### src/rtl/seq_mult_n.sv
// seq_mult_n: sequential shift-add multiplier, one partial product per clock.
// Operands are captured when a rising edge of 'start' is accepted in IDLE.
// After WIDTH iterations, 'product' holds {A,B} and 'done' pulses for one cycle.
// Two's-complement operation uses a (WIDTH+1)-bit accumulator {X,A}.
// The sign extension bit X keeps most-negative * most-negative in range.
// Optional feature: define UNSIGNED_MODE_EN to add the 'is_signed' port.
// With is_signed low, the operands are treated as unsigned.
module seq_mult_n #(
  parameter int WIDTH = 8
) (
  input  logic                 Clk,
  input  logic                 Reset_Load_Clear_SH,
  input  logic                 start,
  input  logic [WIDTH-1:0]     multiplicand,
  input  logic [WIDTH-1:0]     multiplier,
`ifdef UNSIGNED_MODE_EN
  input  logic                 is_signed,
`endif
  output logic                 busy,
  output logic                 done,
  output logic [2*WIDTH-1:0]   product,
  output logic                 x_out
);

  localparam int CW = $clog2(WIDTH);
  localparam logic [CW-1:0] LAST = CW'(WIDTH - 1);

  typedef enum logic [1:0] {IDLE, CALC, DONE} state_t;

  state_t           state, state_next;
  logic             start_prev;
  logic             start_rise;
  logic [WIDTH-1:0] s_reg, a_reg, b_reg;
  logic             x_reg;
  logic [CW-1:0]    count;
  logic             sgn;

  // Per-iteration datapath values
  logic             ext_a, ext_s;
  logic [WIDTH:0]   addend, sum;
  logic             x_sum;
  logic [WIDTH-1:0] a_sum;
  logic             x_step;
  logic [WIDTH-1:0] a_step, b_step;

  assign start_rise = start & ~start_prev;
  assign x_out      = x_reg;

`ifdef UNSIGNED_MODE_EN
  logic sgn_reg;

  // Capture signedness together with the operands so mid-operation changes are ignored
  always_ff @(posedge Clk or posedge Reset_Load_Clear_SH) begin
    if (Reset_Load_Clear_SH)                sgn_reg <= 1'b0;
    else if (state == IDLE && start_rise)   sgn_reg <= is_signed;
  end
  assign sgn = sgn_reg;
`else
  assign sgn = 1'b1;
`endif

  // One iteration: conditional add or subtract into {X,A}, then shift {X,A,B} right by one
  always_comb begin
    // NOTE: every signal assigned in a combinational block gets a value on every path; otherwise a latch is inferred.
    ext_a  = sgn & a_reg[WIDTH-1];
    ext_s  = sgn & s_reg[WIDTH-1];
    addend = {ext_s, s_reg};
    sum    = {ext_a, a_reg} + addend;
    // The last iteration has the multiplier sign bit, which has weight -2^(N-1).
    if (sgn && count == LAST) sum = {ext_a, a_reg} - addend;
    {x_sum, a_sum} = {x_reg, a_reg};
    if (b_reg[0]) {x_sum, a_sum} = sum;
    // Signed mode: X keeps the sign (arithmetic shift). Unsigned mode: the carry shifts out.
    x_step = sgn ? x_sum : 1'b0;
    a_step = {x_sum, a_sum[WIDTH-1:1]};
    b_step = {a_sum[0], b_reg[WIDTH-1:1]};
  end

  // Edge-detect history for start, sampled every clock
  always_ff @(posedge Clk or posedge Reset_Load_Clear_SH) begin
    // NOTE: sequential state uses non-blocking assignments so all registers update from pre-edge values.
    if (Reset_Load_Clear_SH) start_prev <= 1'b0;
    else                     start_prev <= start;
  end

  // Datapath registers: load on accept, iterate in CALC, capture result on final iteration
  always_ff @(posedge Clk or posedge Reset_Load_Clear_SH) begin
    if (Reset_Load_Clear_SH) begin
      s_reg   <= '0;
      a_reg   <= '0;
      b_reg   <= '0;
      x_reg   <= 1'b0;
      count   <= '0;
      product <= '0;
    end else if (state == IDLE && start_rise) begin
      s_reg <= multiplicand;
      b_reg <= multiplier;
      a_reg <= '0;
      x_reg <= 1'b0;
      count <= '0;
    end else if (state == CALC) begin
      x_reg <= x_step;
      a_reg <= a_step;
      b_reg <= b_step;
      count <= count + 1'b1;
      // product is ready in the same cycle that done pulses
      if (count == LAST) product <= {a_step, b_step};
    end
  end

  // FSM state register
  always_ff @(posedge Clk or posedge Reset_Load_Clear_SH) begin
    if (Reset_Load_Clear_SH) state <= IDLE;
    else                     state <= state_next;
  end

  // FSM next-state logic; a start edge seen in CALC or DONE is dropped, not queued
  always_comb begin
    state_next = state;
    case (state)
      IDLE:    if (start_rise) state_next = CALC;
      CALC:    if (count == LAST) state_next = DONE;
      DONE:    state_next = IDLE;
      default: state_next = IDLE;
    endcase
  end

  // FSM outputs, decoded from the current state
  always_comb begin
    busy = (state == CALC);
    done = (state == DONE);
  end

endmodule

### config.mk
export PLATFORM = asap7
export DESIGN_NAME = seq_mult_n
export DESIGN_NICKNAME = d
export VERILOG_FILES = /design/src/rtl/seq_mult_n.sv
export SDC_FILE = /design/constraint.sdc
export NUM_CORES = 1
export LEC_CHECK = 0
export ABC_AREA = 0
export BUFFER_PORTS_ARGS = -buffer_cell BUFx2_ASAP7_75t_R
export CAP_MARGIN = 5
export CORE_ASPECT_RATIO = 2
export CORE_MARGIN = 1
export CORE_UTILIZATION = 34
export CORNER = BC
export DETAILED_ROUTE_END_ITERATION = 10
export GPL_TIMING_DRIVEN = 1
export SLEW_MARGIN = 20
export SYNTH_ARGS = -nofsm -noshare
export SYNTH_HDL_FRONTEND = slang
export SYNTH_SLANG_ARGS = --single-unit
### constraint.sdc
# times in ps, capacitances in fF
create_clock -name Clk -period 500 [get_ports Clk]
set_input_delay 100 -clock Clk [delete_from_list [all_inputs] [get_ports Clk]]
set_output_delay 100 -clock Clk [all_outputs]
set_load 5 [all_outputs]
==> results of run 1 <==
==> worst max-delay path, cell delays in order (launching register included) <==
cell,delay (ps)
DFFASRHQNx1,51
INVx1,31
NAND2x1,59
INVx1,20
BUFx3,30
BUFx2,26
==> final timing paths <==
path	startpoint	endpoint	slack, ps
worst max-delay path	state[0]	busy	135
worst min-delay path	product[13]	product[13]	44
worst max register to register	count[0]	a_reg[4]	144
worst min register to register	product[13]	product[13]	44
max in group asynchronous	Reset_Load_Clear_SH	product[6]	388
min in group asynchronous	Reset_Load_Clear_SH	a_reg[6]	80
==> report_power, final <==
part / total [mW] / leakage [nW] / internal, mW / switching [mW]
registers: 0.316 / 5.35 / 0.237 / 0.0787
logic: 0.647 / 17.3 / 0.310 / 0.337
clock network: 0.0894 / 0.756 / 0.0405 / 0.0489
==> cell families after synthesis <==
| kind of cell | count (synthesis) | synth area share [%] |
|---|---|---|
| buf+inv | 56 | 7.158 |
| fa+ha+maj | 2 | 0.9873 |
| other cells | 1 | 0.1058 |
| simple gates | 97 | 21.86 |
| flops | 46 | 42.17 |
| xor+xnor | 11 | 4.372 |
| compound gates | 86 | 23.34 |
==> metrics by stage <==
| step | power (mW) | worst slack [ps] |
|---|---|---|
| global route | 1.093 | 123.8 |
| detailed placement | 0.9701 | 146.6 |
| global placement | 0.9632 | 152.4 |
| CTS | 1.058 | 133.1 |
| finish | 1.052 | 134.6 |
| floorplan | 0.8919 | 163.1 |
==> layout by cell type (no fill, tap or decap), drive strengths merged, types with 10 or more instances in the layout <==
cell       count
DFFASRHQN     46
TIEHI         46
BUF           46
INV           43
NAND2         25
OA21          23
AO21          23
NOR2          14
OR3           14
AND2          13
AND3          13
AO32          10
==> final cells by class <==
class	count	area (um2)	area share, %
clock buffers	6	0.7436	1.506
tie cells	46	2.012	4.076
clock inverters	2	0.1895	0.3839
inverters	41	1.793	3.633
flip-flops and latches	46	17.44	35.32
repair buffers	40	2.960	5.995
well taps	114	3.324	6.734
multi-input cells	196	20.91	42.35
==> per-layer routing <==
| metal | up-vias | track usage [%] | routed length [um] |
|---|---|---|---|
| M3 | 110 | 13.97 | 454 |
| M2 | 1596 | 10.42 | 259 |
| M5 | 0 | 2.154 | 30 |
| M6 | 0 | 0 | 0 |
| M7 | - | 0 | 0 |
| M4 | 23 | 1.187 | 41 |
| M1 | 1106 | - | - |
==> results_dict.tcl, run 1 <==
set metrics [dict create \
    status "completed" \
    post-dp-hpwl_um 597.1 \
    area_delta_synth_final_pct 19.39 \
    p_per_area_mw_per_mm2 21310 \
    first_iter_violations 49 \
    cts_setup_buffers 0 \
    clk_pin_slew_ps 20 \
    clkSinkCount 46 \
    rr_worst_depth 14 \
    dieWidth_um 9.797 \
    h-tree-depth 2 \
    rsz0062_at_grt "no" \
    viasPerCell 5.774 \
    yosysUniqueCellTypes 35 \
    synth_top_area_share_pct 42.17 \
    fin_setup_tns_ps 0 \
    synth_common_cells "DFFASRHQNx1, INVx1, NAND2x1" \
    synth-seq-area-share_pct 42.17 \
    yosysTopAreaCell "DFFASRHQNx1" \
    stdcell_count 491 \
    hold_path.class "reg -> reg" \
    utilization_pct 41.54 \
    ys_warn_count 1 \
    largest_reg_flops 16 \
    cts_tree "built" \
    hold_viol_final 0 \
    start_util_pct 34.79 \
    synth_most_common_cell "DFFASRHQNx1" \
    crit_arrival_ps 265 \
    port_buffers 37 \
    firstDrtPassIters 2 \
    clockBufferDepth 2 \
    crit_fanout 16 \
    hold_depth 1 \
    cts-hold-fix-buffers 0 \
    n_fill_cell 623 \
    clock-root-buffer "BUFx4" \
    nets 397 \
    cp-end-kind "primary output" \
    cts_resized 0 \
    relSlewSlack_pct 57.84 \
    grt_pass1_wl_mm 1.269 \
    final_cell_area_um2 49.37 \
    top_register "product" \
    grt_max_degree 47 \
    fmax_ghz 2.737 \
    wl_um 785 \
    leakagePower_nw 23.44 \
    dp.cells 483 \
    io_pins 38 \
    ant_nets 0 \
    startpoint_type "register" \
    drc 0 \
    setup_viol 0 \
    syn-cell-area_um2 41.35 \
    synth_area_leaders "DFFASRHQNx1, OA21x2, NAND2x1" \
    slew_violations 0 \
    wl_per_cell_um 1.599 \
    ys_ff_latch 46 \
    rows 57 \
    clk_latency_ps 44 \
    maxCapViolations 0 \
    grt-ovfl-total 0 \
    die_h_um 17.59 \
    synthFlopType "DFFASRHQNx1" \
    hold_ws_ps 43.87 \
    vias 2835 \
    synthArstFlopShare_pct 100.0 \
    drive_above_1_share_pct 29.71 \
    cts_buffers 5 \
    first_global_vias 2749 \
    skew_ps 3.149 \
    peakVddDrop_v 0.003299 \
    antennaDiodeCount 0 \
    period_needed_ps 365.4 \
    critPathKind "reg -> out" \
    core_region_area_um2 118.8 \
    worst_pin_slew_ps 134.9 \
    avgSynthCellArea_um2 0.1383 \
    die_area_um2 172.4 \
    grt_usage_pct 5.774 \
    place_congestion 0.5106 \
    syn_inst 299 \
    cp.required_ps 400 \
    place_area_um2 48.43 \
    finalCritPeriodShare_pct 73.08 \
]
(Power assumes the default switching activity.)
==> inputs of run 2 (changes only) <==
ABC_AREA = 1   (was 0)
clock period = 335 ps   (was 500 ps; I/O delays follow)
==> results_dict.tcl, run 2 <==
set metrics [dict create \
    place_congestion 0.5416 \
    slew_violations 0 \
    relSlewSlack_pct 64.17 \
    crit_arrival_ps 315 \
    grt_usage_pct 5.640 \
    skew_ps 3.407 \
    post-dp-hpwl_um 562.2 \
    rsz0062_at_grt "no" \
    finalCritPeriodShare_pct 84.95 \
    yosysUniqueCellTypes 33 \
    worstHoldEndpoint "start_prev" \
    hold_depth 1 \
    power.total_mw 1.521 \
    start_util_pct 34.51 \
    synth_common_cells "INVx1, DFFASRHQNx1, NOR2x1" \
    final_cell_area_um2 48.67 \
    pre_cts_slack_ps 52.98 \
    yosysTopAreaCell "DFFASRHQNx1" \
    clkSinkCount 46 \
    cts_resized 0 \
    clk_latency_ps 44 \
    ys_ff_latch 46 \
    nets 400 \
    critPathKind "reg -> reg" \
    hold_viol_final 0 \
    startpoint_type "register" \
    wl_um 724 \
    hold_ws_ps 20.58 \
    synth-seq-area-share_pct 42.82 \
    top_register "product" \
    syn_inst 299 \
    die_area_um2 170.2 \
    layout_common_cells "INVx1, DFFASRHQNx1, TIEHIx1" \
    clock-root-buffer "BUFx4" \
    hold_path.class "in -> reg" \
    antennaDiodeCount 0 \
    status "completed" \
    period_needed_ps 284.6 \
    hold_start "start" \
    peakVddDrop_v 0.005016 \
    worstReg2RegEnd "a_reg[6]" \
    rr_worst_depth 13 \
    r2r_slack_ps 50 \
    dr_wl_m3_um 381 \
    fin_setup_tns_ps 0 \
    synthFlopType "DFFASRHQNx1" \
    first_iter_violations 41 \
    ys_warn_count 1 \
    h-tree-depth 2 \
    cp-end-kind "register" \
    grt-ovfl-total 0 \
    viasPerCell 5.221 \
    synth_area_leaders "DFFASRHQNx1, NOR2x1, AO21x1" \
    rows 57 \
    ant_nets 0 \
    setup_viol 0 \
    die_h_um 17.48 \
    cts_setup_buffers 0 \
    firstDrtPassIters 4 \
    dieWidth_um 9.738 \
    wl_m4_um 40 \
    wl_per_cell_um 1.466 \
    fmax_ghz 3.514 \
    vias 2579 \
    cp.required_ps 365 \
    core_region_area_um2 118.0 \
    avgSynthCellArea_um2 0.1362 \
    io_pins 38 \
    final_common_cell "INVx1" \
    syn-cell-area_um2 40.72 \
    clockBufferDepth 2 \
    port_buffers 37 \
    grt_max_degree 47 \
    leakagePower_nw 21.34 \
    cts_tree "built" \
    cts_buffers 5 \
    synthArstFlopShare_pct 100.0 \
    first_global_vias 2580 \
    synth_top_area_share_pct 42.82 \
    area_delta_synth_final_pct 19.51 \
    largest_reg_flops 16 \
    drive_above_1_share_pct 20.26 \
    crit-reg2reg-launch "count[1]" \
    clk_pin_slew_ps 21 \
    highest_layer "M5" \
    p_per_area_mw_per_mm2 31250 \
    wl_m2_um 279 \
    cts-hold-fix-buffers 0 \
    place_area_um2 47.92 \
    layout_setup_ws_ps 50.40 \
    crit_fanout 4 \
    maxCapViolations 0 \
    synth_most_common_cell "INVx1" \
    worst_pin_slew_ps 114.7 \
    drc 0 \
    grt_pass1_wl_mm 1.232 \
]
[run 2: metal layers]
metal  GRT usage (%)  vias up
M7                 0        -
M6                 0        0
M5             1.779        0
M4             1.619       25
M3             12.13       89
M2             11.84     1412
M1                 -     1053
[run 2: kinds of logic (layout without fill, tap and decap cells)]
kind of cell	after synthesis	in the layout	share of synthesized area, %
AND/OR/NAND/NOR	88	88	20.87
AO/OA/AOI/OAI	81	81	21.73
flip-flops	46	46	42.82
adder cells (fa/ha/maj)	3	3	1.325
buffers and inverters	70	106	9.094
other	1	46	0.1074
XOR/XNOR	10	10	4.046
[run 2: metrics by stage]
stage,util (%),instances
CTS,41.24,494
finish,41.24,494
floorplan,-,344
global placement,40.61,486
global route,41.24,494
detailed placement,40.61,486
[run 2: critical path, stage by stage (launching register included)]
cell and delay (ps):
DFFASRHQNx1 63, NOR3x2 19, NOR2x1 10, XNOR2x2 28, FAx1 17, INVx1 18
FAx1 23, INVx1 12, NOR3x1 14, OAI21x1 12, OAI21x1 13, XOR2x1 17
AOI21x1 11, OAI21x1 12
[run 2: worst max-delay path by stage]
stage	cells after the start	to	from	slack, ps
floorplan	13	a_reg[6]	count[1]	48
global placement	13	a_reg[6]	count[0]	56
detailed placement	13	a_reg[6]	count[0]	53
CTS	13	a_reg[6]	count[0]	50
global route	13	a_reg[6]	count[0]	35
finish	13	a_reg[6]	count[1]	50
[run 2: final cells by class]
cell class	count	area, um2
Clock buffer	6	0.5832
Timing Repair Buffer	42	3.135
Multi-Input combinational cell	182	19.54
Tie cell	46	2.012
Tap cell	114	3.324
Sequential cell	46	17.44
Clock inverter	2	0.1604
Fill cell	624	69.34
Inverter	56	2.479
[run 2: power breakdown]
part	switching, mW	internal [mW]	total (mW)
sequential	0.110	0.334	0.444
combinational	0.548	0.415	0.963
clock	0.0700	0.0433	0.113
==> inputs of run 3 (changes only) <==
clock period = 240 ps   (was 335 ps; I/O delays follow)
==> results_dict.tcl, run 3 (synthesis results as in run 2) <==
set metrics [dict create \
    hold_viol_final 0 \
    clk_latency_ps 44 \
    final_common_cell "INVx1" \
    drive_above_1_share_pct 26.28 \
    rows 57 \
    antennaDiodeCount 0 \
    cts_buffers 5 \
    pre_cts_slack_ps -26.89 \
    multi_input_area_um2 19.54 \
    fmax_ghz 3.731 \
    setup_viol 11 \
    utilization_pct 43.79 \
    leakagePower_nw 24.25 \
    drc 0 \
    skew_ps 3.074 \
    stdcell_count 525 \
    r2r_slack_ps -28 \
    slew_violations 0 \
    post-dp-hpwl_um 592.6 \
    crit-reg2reg-launch "count[1]" \
    die_h_um 17.48 \
    start_util_pct 34.51 \
    first_iter_violations 63 \
    io_pins 38 \
    hold_path.class "in -> reg" \
    crit_arrival_ps 301 \
    cp.required_ps 273 \
    period_needed_ps 268.0 \
    maxCapViolations 0 \
    cp-end-kind "register" \
    hold_start "start" \
    place_congestion 0.5555 \
    top_register "product" \
    startpoint_type "register" \
    grt-ovfl-total 0 \
    status "complete, but fails checks" \
    clk_pin_slew_ps 21 \
    critPathKind "reg -> reg" \
    ant_nets 0 \
    clock-root-buffer "BUFx4" \
    cts_tree "built" \
    grt_max_degree 47 \
    cts-hold-fix-buffers 0 \
    p_per_area_mw_per_mm2 45150 \
    layout_common_cells "INVx1, DFFASRHQNx1, TIEHIx1" \
    cp-startpoint "count[1]" \
    nets 431 \
    wl_per_cell_um 1.438 \
    worst_pin_slew_ps 107.0 \
    grt_usage_pct 5.835 \
    seq_area_um2 17.44 \
    wl_um 755 \
    relSlewSlack_pct 66.55 \
    violations "setup timing" \
    grt_pass1_wl_mm 1.281 \
    rsz0062_at_grt "yes" \
    largest_reg_flops 16 \
    cts_resized 0 \
    finalCritPeriodShare_pct 111.7 \
    hold_ws_ps 2.172 \
    area_delta_synth_final_pct 26.89 \
    clkSinkCount 46 \
    crit_fanout 3 \
    dieWidth_um 9.738 \
    peakVddDrop_v 0.007628 \
    h-tree-depth 2 \
    layout_setup_ws_ps -28.04 \
    first_global_vias 2787 \
    port_buffers 37 \
    vias 2791 \
    die_area_um2 170.2 \
    core_region_area_um2 118.0 \
    clockBufferDepth 2 \
    viasPerCell 5.316 \
    dp.cells 514 \
    firstDrtPassIters 4 \
    n_fill_cell 659 \
]
[run 3: cell type report]
cell class / instances / share of cell area (%)
Inverter: 56 / 4.797
Multi-Input combinational cell: 182 / 37.81
Clock buffer: 7 / 1.580
Sequential cell: 46 / 33.75
Timing Repair Buffer: 73 / 11.54
Tie cell: 46 / 3.894
Clock inverter: 1 / 0.1975
Tap cell: 114 / 6.433
[run 3: final timing paths]
kind / end / depth (start not counted)
worst max-delay path: product[11] / 14
worst min-delay path: start_prev / 1
worst max register to register: product[11] / 14
worst min register to register: a_reg[4] / 1
max in group asynchronous: a_reg[5] / 3
min in group asynchronous: product[3] / 3
[run 3: routing by layer]
metal | routed length (um) | global-route usage, % | vias to the layer above
M1 | - | - | 1113
M2 | 272 | 11.52 | 1565
M3 | 412 | 13.17 | 90
M4 | 45 | 1.595 | 23
M5 | 26 | 1.901 | 0
M6 | 0 | 0 | 0
M7 | 0 | 0 | -
[run 3: through the flow]
step	total power [mW]	area (um2)	TNS, ps
2_1_floorplan	1.851	42.69	-387.5
4_1_cts	2.343	51.58	-272.6
6_report	2.333	51.67	-239.3
5_1_grt	2.431	51.67	-351.6
3_3_place_gp	2.141	50.49	-159.4
3_5_place_dp	2.145	50.49	-189.2
[run 3: worst max-delay path, stage by stage, from the launching register on]
cell	delay [ps]
DFFASRHQNx1	52
NOR3x2	17
NOR2x1	10
XNOR2x2	27
FAx1	15
INVx1	17
BUFx3	17
NOR2x1	6
INVx1	8
AOI21x1	10
OAI21x1	13
XOR2x1	20
AO21x2	22
NOR2x1	8
AO21x2	13
[run 3: power breakdown]
| group | switching [mW] | total, mW | internal (mW) |
|---|---|---|---|
| Combinational | 0.855 | 1.58 | 0.721 |
| Sequential | 0.104 | 0.570 | 0.466 |
| Clock | 0.0993 | 0.186 | 0.0870 |
| Total | 1.06 | 2.33 | 1.27 |
[run 3: timing repair]
item                       CTS  global route
hold endpoints to repair     0             0
pin swaps                   10             8
gates cloned                 0             0
setup buffers                2             1
setup endpoints to repair   11            12
